## src/rtl/sw_debounce_ctr.sv

```systemverilog
// Slide-switch input conditioner.
// Each raw switch bit is brought into clk_in through a two-flop synchroniser.
// It is then debounced by its own stability counter. The block produces a
// clean level per bit and registered one-cycle rise/fall/any-change strobes.
// Downstream divider and LED-pattern logic can use these strobes to restart
// cleanly on a rate change.
module sw_debounce_ctr #(
  parameter int WIDTH        = 4,
  parameter int DEBOUNCE_CYC = 100000,
  parameter int CNT_W        = 17
) (
  input  logic             clk_in,
  input  logic             rst_n,
  input  logic [WIDTH-1:0] sw_raw,
  output logic [WIDTH-1:0] sw_stable,
  output logic [WIDTH-1:0] sw_rise,
  output logic [WIDTH-1:0] sw_fall,
  output logic             sw_changed
);

  // Last count value before a new level is accepted.
  // With DEBOUNCE_CYC == 1 this is 0, so the first mismatching cycle is accepted.
  localparam logic [CNT_W-1:0] CNT_LAST = CNT_W'(DEBOUNCE_CYC - 1);
  localparam logic [CNT_W-1:0] CNT_ONE  = CNT_W'(1);

  logic [WIDTH-1:0] sync1;
  logic [WIDTH-1:0] sync2;
  logic [CNT_W-1:0] cnt      [WIDTH];
  logic [CNT_W-1:0] cnt_nxt  [WIDTH];
  logic [WIDTH-1:0] stable_nxt;
  logic [WIDTH-1:0] rise_nxt;
  logic [WIDTH-1:0] fall_nxt;

  // Two-flop synchroniser; only sync2 is allowed to reach the debounce logic.
  always_ff @(posedge clk_in or negedge rst_n) begin
    if (!rst_n) begin
      sync1 <= '0;
      sync2 <= '0;
    end else begin
      sync1 <= sw_raw;
      sync2 <= sync1;
    end
  end

  // Per-bit stability count: any cycle that agrees with the accepted level
  // clears the count, so only an uninterrupted run of DEBOUNCE_CYC
  // mismatching cycles moves sw_stable.
  always_comb begin
    stable_nxt = sw_stable;
    rise_nxt   = '0;
    fall_nxt   = '0;
    for (int i = 0; i < WIDTH; i++) begin
      cnt_nxt[i] = cnt[i];
      if (sync2[i] == sw_stable[i]) begin
        cnt_nxt[i] = '0;
      end else if (cnt[i] == CNT_LAST) begin
        cnt_nxt[i]    = '0;
        stable_nxt[i] = sync2[i];
        rise_nxt[i]   = sync2[i];
        fall_nxt[i]   = ~sync2[i];
      end else begin
        cnt_nxt[i] = cnt[i] + CNT_ONE;
      end
    end
  end

  // Registered debounce state and strobes.
  // The strobes appear in the same cycle as the new sw_stable value.
  always_ff @(posedge clk_in or negedge rst_n) begin
    if (!rst_n) begin
      for (int i = 0; i < WIDTH; i++) cnt[i] <= '0;
      sw_stable  <= '0;
      sw_rise    <= '0;
      sw_fall    <= '0;
      sw_changed <= 1'b0;
    end else begin
      for (int i = 0; i < WIDTH; i++) cnt[i] <= cnt_nxt[i];
      sw_stable  <= stable_nxt;
      sw_rise    <= rise_nxt;
      sw_fall    <= fall_nxt;
      sw_changed <= |(rise_nxt | fall_nxt);
    end
  end

endmodule
```

## config.mk

```make
export PLATFORM = ihp-sg13g2
export DESIGN_NAME = sw_debounce_ctr
export DESIGN_NICKNAME = d
export VERILOG_FILES = /design/src/rtl/sw_debounce_ctr.sv
export SDC_FILE = /design/constraint.sdc
export NUM_CORES = 1
export LEC_CHECK = 0
export BUFFER_PORTS_ARGS = -buffer_cell sg13g2_buf_2
export CORE_UTILIZATION = 55
export CTS_CLUSTER_SIZE = 4
export DETAILED_ROUTE_END_ITERATION = 10
export PLACE_DENSITY = 0.78
export SETUP_SLACK_MARGIN = 0.3
export SYNTH_ARGS = -nofsm -noshare
export SYNTH_HDL_FRONTEND = slang
export SYNTH_SLANG_ARGS = --single-unit
```

## constraint.sdc

```tcl
create_clock -name clk_in -period 1.9 [get_ports clk_in]
set_input_delay 0.38 -clock clk_in [delete_from_list [all_inputs] [get_ports clk_in]]
set_output_delay 0.38 -clock clk_in [all_outputs]
set_load 0.01 [all_outputs]
```

==> results.tsv, run 1 <==
stage	metric	value	unit
min_path	hp-class	input port to flip-flop	
timing	rsz0062_at_grt	no	
route	finalWirelength	10400	um
pwr	power.internal	0.00323	W
timing	min_period	1.35	ns
timing	fmax	743	MHz
setup_path	cp-endpoint	cnt[67]$_DFF_PN0_	
global_routing	grt_usage	6.61	%
global_routing	grt_max_degree	17	
timing	drv_slew	0	
final_layout	finalNonFillerCells	461	
final_layout	n_antenna_cell	0	
clock_network	cts_setup_buffers	0	
pwr	power_frac_clock	29.4	%
pwr	power_density	454	nW/um^2
placed_design	numPortBuffers	18	
floorplanning	die-area	23200	sq um
clock_network	cts_sinks	89	
pwr	netSwitchingPower	0.000527	W
setup_path	cp.required	2.09	ns
setup_path	reg2regPathDepth	4	
timing	clock_skew	0.00296	ns
pwr	seqPwrFrac	68.6	%
clock_network	clk_root_buffer_cell	buf_4	
floorplanning	rows	30	
outcome	status	finished with violations	
floorplanning	coreArea	13300	sq um
final_layout	mostFrequentLayoutCell	dfrbpq_1	
logic_synthesis	syn_area	7590	sq um
pwr	peakVddDrop	0.00575	V
setup_path	worstReg2RegEnd	cnt[67]$_DFF_PN0_	
route	drt-wirelength-per-cell	22.5	um
timing	slew_headroom	84.3	%
setup_path	cp_max_fo	8	
setup_path	start_kind	flip-flop	
clock_network	ctsResizeCount	0	
floorplanning	io_pins	19	
clock_network	clk_latency	0.33	ns
global_routing	grt.overflow.total	0	
setup_path	cp-end-kind	flip-flop	
logic_synthesis	syn_inst	405	
timing	worst_slew_pin_slew	0.395	ns
clock_network	cts_max_level	4	
logic_synthesis	syn_area_per_cell	18.7	sq um
logic_synthesis	syn_nets	411	
timing	setup_tns	0	ns
logic_synthesis	ys_ff_latch	89	
placed_design	hpwl	7640	um
timing	final-setup-viol-count	0	
setup_path	critical_path_class	flip-flop to flip-flop	
pwr	p_sw_share	14.0	%
clock_network	cts_tree	built	
setup_path	r2r-start	cnt[51]$_DFF_PN0_	
pwr	p_leak	352	nW
final_layout	drive_above_1_share	8.03	%
clock_network	ctsHoldBuffers	0	
timing	finalCritPeriodShare	70.8	%
outcome	violations	max-fanout violations	
global_routing	antenna_found_initial	0	
route	first_pass_iters	4	
route	route.detailed.drc	0	
placed_design	dp.cells	437	
pwr	p_total	0.00376	W
placed_design	placed_area	7830	sq um
logic_synthesis	ys_warn_count	1	
placed_design	gp_congestion	0.487	
pwr	combPwrFrac	1.9	%
global_routing	grt_pass1_wl	18300	um
final_layout	fillers	662	
final_layout	syn2layout_area_growth	8.90	%
final_layout	post-route-util	62.2	%
final_layout	fin_area	8260	sq um
final_layout	layout_common_cells	89 x dfrbpq_1, 63 x nor2_1, 36 x xnor2_1, 25 x xor2_1, 25 x buf_1	
logic_synthesis	synth_cell_types	26	
route	drt_iter0_markers	259	
setup_path	r2r_slack	0.55	ns
floorplanning	fp.dieH	152	um
flow_run	max_cap_violations	0	
floorplanning	start_util	57.1	%
floorplanning	fp.dieW	152	um
route	ant_nets	0	
global_routing	grt_pass1_vias	3114	
clock_network	cts_buffers	17	
timing	drv_fanout	1	
logic_synthesis	synth_ff_type	dfrbpq_1	
timing	hold_violations	0	
route	vias	2953	
clock_network	cts_max_path_buffers	2	
route	via_per_inst	6.41	
clock_network	clk_pin_slew	0.03	ns
floorplanning	taps	0	
final_layout	layout.nets	462	
logic_synthesis	seq_area_frac_synth	57.5	%
setup_path	cp_data_arrival_time	1.53	ns
setup_path	crit_start	cnt[51]$_DFF_PN0_	
## routing by layer
| metal | routed length [um] | track usage (%) |
|---|---|---|
| Metal5 | 0 | 0 |
| Metal4 | 159 | 0.118 |
| Metal2 | 5540 | 16.8 |
| Metal3 | 4690 | 10.4 |
## power groups by stage
| stage | clock [W] | combinational (W) | sequential (W) |
|---|---|---|---|
| global route | 0.00121 | 0.0000819 | 0.00258 |
| CTS | 0.00112 | 0.0000739 | 0.00258 |
| global placement | 0 | 0.0000715 | 0.00260 |
| detailed placement | 0 | 0.0000733 | 0.00260 |
| finish | 0.00111 | 0.0000723 | 0.00258 |
| floorplan | 0 | 0.0000302 | 0.00260 |
## registers in the layout, summed over array words and instances (netlist names)
register,cells
sync1,4
sync2,4
sw_rise,4
sw_changed,1
sw_fall,4
cnt,68
sw_stable,4
## worst max-delay path, cell delays in order, from the launching register on
cell	delay, ns
dfrbpq_1	0.24
nand4_1	0.38
nor4_1	0.34
nor2_1	0.08
nor4_1	0.16
## cells in the mapped netlist, types with 8 or more instances
library cell | n | area, sq um
nor2b_1 | 9 | 81.6
nor4_1 | 19 | 207
and2_1 | 8 | 72.6
nand2_1 | 18 | 131
nor3_1 | 17 | 154
buf_1 | 8 | 58.1
dfrbpq_1 | 89 | 4360
nand3_1 | 19 | 172
nor2_1 | 63 | 457
inv_1 | 15 | 81.6
and4_1 | 9 | 131
nand4_1 | 22 | 240
xnor2_1 | 36 | 523
o21ai_1 | 10 | 90.7
xor2_1 | 25 | 363
## final cells by class
| type | count | area (sq um) | area share [%] |
|---|---|---|---|
| inverters | 15 | 81.6 | 0.988 |
| clock buffers | 17 | 392 | 4.74 |
| flip-flops and latches | 89 | 4360 | 52.8 |
| clock inverters | 7 | 38.1 | 0.461 |
| repair buffers | 44 | 368 | 4.46 |
| multi-input cells | 289 | 3020 | 36.6 |
## logic make-up after synthesis
kind of cell    Yosys count  share of synthesized area, %
simple gates            206                          25.0
flops                    89                          57.5
xor+xnor                 61                          11.7
buf+inv                  27                          2.70
compound gates           18                          2.20
mux                       4                         0.956
## stage by stage
stage / worst slack, ns / hold WS (ns)
after floorplan: 0.853 / 0.184
after global placement: 0.660 / 0.185
after detailed placement: 0.611 / 0.184
after CTS: 0.584 / 0.117
after global routing: 0.388 / 0.0961
final: 0.555 / 0.133
## worst min-delay path by stage
stage	depth (start not counted)	from	to
2_1_floorplan	0	sync1[0]$_DFF_PN0_	sync2[0]$_DFF_PN0_
3_5_place_dp	0	sync1[0]$_DFF_PN0_	sync2[0]$_DFF_PN0_
6_report	1	sw_raw[3]	sync1[3]$_DFF_PN0_
4_1_cts	1	sw_raw[3]	sync1[3]$_DFF_PN0_
3_3_place_gp	0	sync1[0]$_DFF_PN0_	sync2[0]$_DFF_PN0_
5_1_grt	1	sw_raw[3]	sync1[3]$_DFF_PN0_
Power figures use the tool's default switching activity.
==> run 2: changes to the inputs <==
clock period = 1.3 ns   (was 1.9 ns; I/O delays follow)
==> run 2 against run 1 <==
Compared with the run above:
- the run still ends with max-fanout violations unresolved
- worst setup slack lost 0.33 ns
- non-clock buffer count is 87 higher
- worst hold slack gained 0.026 ns
- largest power group unchanged
- wire length is 29% higher
==> results.tsv, run 2 (synthesis results as in run 1) <==
stage	metric	value	unit	change
route	drt_iter0_markers	231		-11%
timing	drv_fanout	1		unchanged
setup_path	r2r-start	cnt[3]$_DFF_PN0_		
setup_path	reg2regPathDepth	5		+1
timing	slew_headroom	91.4	%	+7.1 points
timing	min_period	1.07	ns	-0.272 ns
global_routing	grt.overflow.total	0		unchanged
timing	setup_tns	0	ns	unchanged
floorplanning	fp.dieH	152	um	unchanged
timing	finalCritPeriodShare	82.6	%	+12 points
clock_network	cts_tree	built		
final_layout	drive_above_1_share	26.6	%	+19 points
timing	clock_skew	0.00795	ns	+0.00499 ns
timing	worst_slew_pin_slew	0.217	ns	-0.178 ns
route	via_per_inst	6.17		-3.6%
pwr	peakVddDrop	0.00570	V	-0.92%
global_routing	grt_pass1_vias	3314		+6.4%
pwr	power_frac_clock	30.5	%	+1.1 points
floorplanning	fp.dieW	152	um	unchanged
floorplanning	io_pins	19		unchanged
outcome	violations	max-fanout violations		
floorplanning	start_util	57.1	%	unchanged
floorplanning	coreArea	13300	sq um	unchanged
setup_path	cp_max_fo	3		-5
timing	fmax	932	MHz	+25%
clock_network	clk_root_buffer_cell	buf_4		
pwr	power_density	594	nW/um^2	+31%
placed_design	hpwl	7840	um	+2.7%
final_layout	syn2layout_area_growth	25.2	%	
placed_design	preCtsSetupSlack	0.143	ns	-0.468 ns
clock_network	clk_pin_slew	0.03	ns	about the same
pwr	combPwrFrac	2.7	%	+0.8 points
pwr	power.internal	0.00482	W	+49%
global_routing	grt_max_degree	17		unchanged
setup_path	cp_data_arrival_time	1.29	ns	-0.24 ns
clock_network	clk_latency	0.34	ns	about the same
global_routing	grt_pass1_wl	19900	um	+8.8%
clock_network	cts_max_path_buffers	2		unchanged
route	drt-wirelength-per-cell	24.1	um	+7.1%
route	finalWirelength	13400	um	+29%
final_layout	n_antenna_cell	0		unchanged
setup_path	cp.required	1.51	ns	-0.58 ns
final_layout	layout.nets	549		+19%
final_layout	largest_register_ffs	68		unchanged
placed_design	dp.cells	447		+2.3%
pwr	p_sw_share	14.6	%	+0.53 points
final_layout	finalNonFillerCells	556		+21%
setup_path	r2r_slack	0.23	ns	-0.33 ns
placed_design	placed_area	7950	sq um	+1.5%
final_layout	largest-register	cnt		
timing	rsz0062_at_grt	yes		
setup_path	start_kind	flip-flop		
pwr	seqPwrFrac	66.9	%	-1.7 points
setup_path	critical_path_class	flip-flop to flip-flop		
final_layout	mostFrequentLayoutCell	buf_1		
timing	layout_setup_ws	0.227	ns	-0.328 ns
setup_path	cp-end-kind	flip-flop		
timing	drv_slew	0		unchanged
placed_design	gp_congestion	0.486		-0.23%
final_layout	fin_area	9500	sq um	+15%
floorplanning	die-area	23200	sq um	unchanged
clock_network	cts_max_level	4		unchanged
pwr	netSwitchingPower	0.000822	W	+56%
pwr	p_leak	301	nW	-14%
global_routing	antenna_found_initial	0		unchanged
route	route.detailed.drc	0		unchanged
route	first_pass_iters	4		unchanged
setup_path	worstReg2RegEnd	cnt[16]$_DFF_PN0_		
floorplanning	taps	0		unchanged
final_layout	layout_common_cells	93 x buf_1, 53 x nor2_1, 46 x dfrbpq_1, 43 x dfrbpq_2, 36 x xnor2_1		
timing	final-setup-viol-count	0		unchanged
timing	holdWs	0.159	ns	+0.0260 ns
min_path	hp-class	input port to async pin		
outcome	status	finished with violations		
clock_network	cts_sinks	89		unchanged
flow_run	max_cap_violations	0		unchanged
timing	hold_violations	0		unchanged
floorplanning	rows	30		unchanged
global_routing	grt_usage	7.28	%	+0.67 points
clock_network	cts_buffers	17		unchanged
route	ant_nets	0		unchanged
placed_design	numPortBuffers	18		unchanged
route	vias	3433		+16%
==> run 2: cell types whose count changed in the layout (fill, tap and decap cells not counted), moves of 4 or more <==
cell           delta
dfrbpq_2         +43
buf_2            +14
nor2_1           -10
nor4_2           +17
nor2_2           +10
dlygate4sd3_1     +4
nor3_2           +11
nor4_1           -17
dfrbpq_1         -43
buf_1            +68
buf_4             +6
nor3_1           -11
==> run 2: layout make-up <==
type	instances	area, sq um
flip-flops and latches	89	4440
fillers	552	3780
multi-input cells	289	3340
repair buffers	131	1150
clock buffers	25	450
inverters	15	81.6
clock inverters	7	38.1
==> run 2: how the worst max path moves through the flow <==
| stage | start | to | slack, ns | depth (start not counted) |
|---|---|---|---|---|
| floorplan | cnt[2]$_DFF_PN0_ | cnt[12]$_DFF_PN0_ | 0.28 | 4 |
| global placement | cnt[62]$_DFF_PN0_ | cnt[58]$_DFF_PN0_ | 0.21 | 5 |
| detailed placement | cnt[17]$_DFF_PN0_ | cnt[32]$_DFF_PN0_ | 0.14 | 4 |
| CTS | cnt[36]$_DFF_PN0_ | sw_rise[1]$_DFF_PN0_ | 0.29 | 5 |
| global route | cnt[38]$_DFF_PN0_ | cnt[50]$_DFF_PN0_ | 0.15 | 5 |
| finish | cnt[3]$_DFF_PN0_ | cnt[16]$_DFF_PN0_ | 0.23 | 5 |
==> run 2: timing repair <==
| item | CTS | global route |
|---|---|---|
| endpoints found under the setup margin | 51 | 64 |
| setup buffers | 33 | 40 |
| gates cloned | 0 | 0 |
| pin swaps | 21 | 46 |
| gates resized for setup | 34 | 62 |
| hold buffers | 4 | 0 |
| endpoints found under the hold margin | 4 | 0 |
==> run 2: power by group through the flow <==
stage / clock network, W / logic, W / registers [W]
after floorplan: 0 / 0.0000441 / 0.00380
after detailed placement: 0 / 0.000111 / 0.00381
after global routing: 0.00187 / 0.000166 / 0.00378
final: 0.00172 / 0.000151 / 0.00377
after CTS: 0.00175 / 0.000127 / 0.00377
after global placement: 0 / 0.000108 / 0.00381
==> run 2: metal layers <==
layer,track usage (%),vias to the layer above,routed length (um)
Metal2,19.3,1581,7800
Metal5,0,-,1
Metal1,-,1761,-
Metal4,0.157,2,427
Metal3,10.8,89,5190
==> run 2: per-stage QoR <==
| stage | power, W | util [%] |
|---|---|---|
| after detailed placement | 0.00392 | 59.9 |
| after CTS | 0.00565 | 66.9 |
| after global routing | 0.00581 | 71.5 |
| final | 0.00565 | 71.5 |
| after floorplan | 0.00385 | - |
| after global placement | 0.00391 | 59.9 |
==> run 2: critical path, stage by stage, from the launching register on <==
cell and delay, ns:
dfrbpq_2 0.20, nand4_1 0.20, buf_1 0.13, nor4_2 0.21
a21o_1 0.16, a21oi_1 0.06
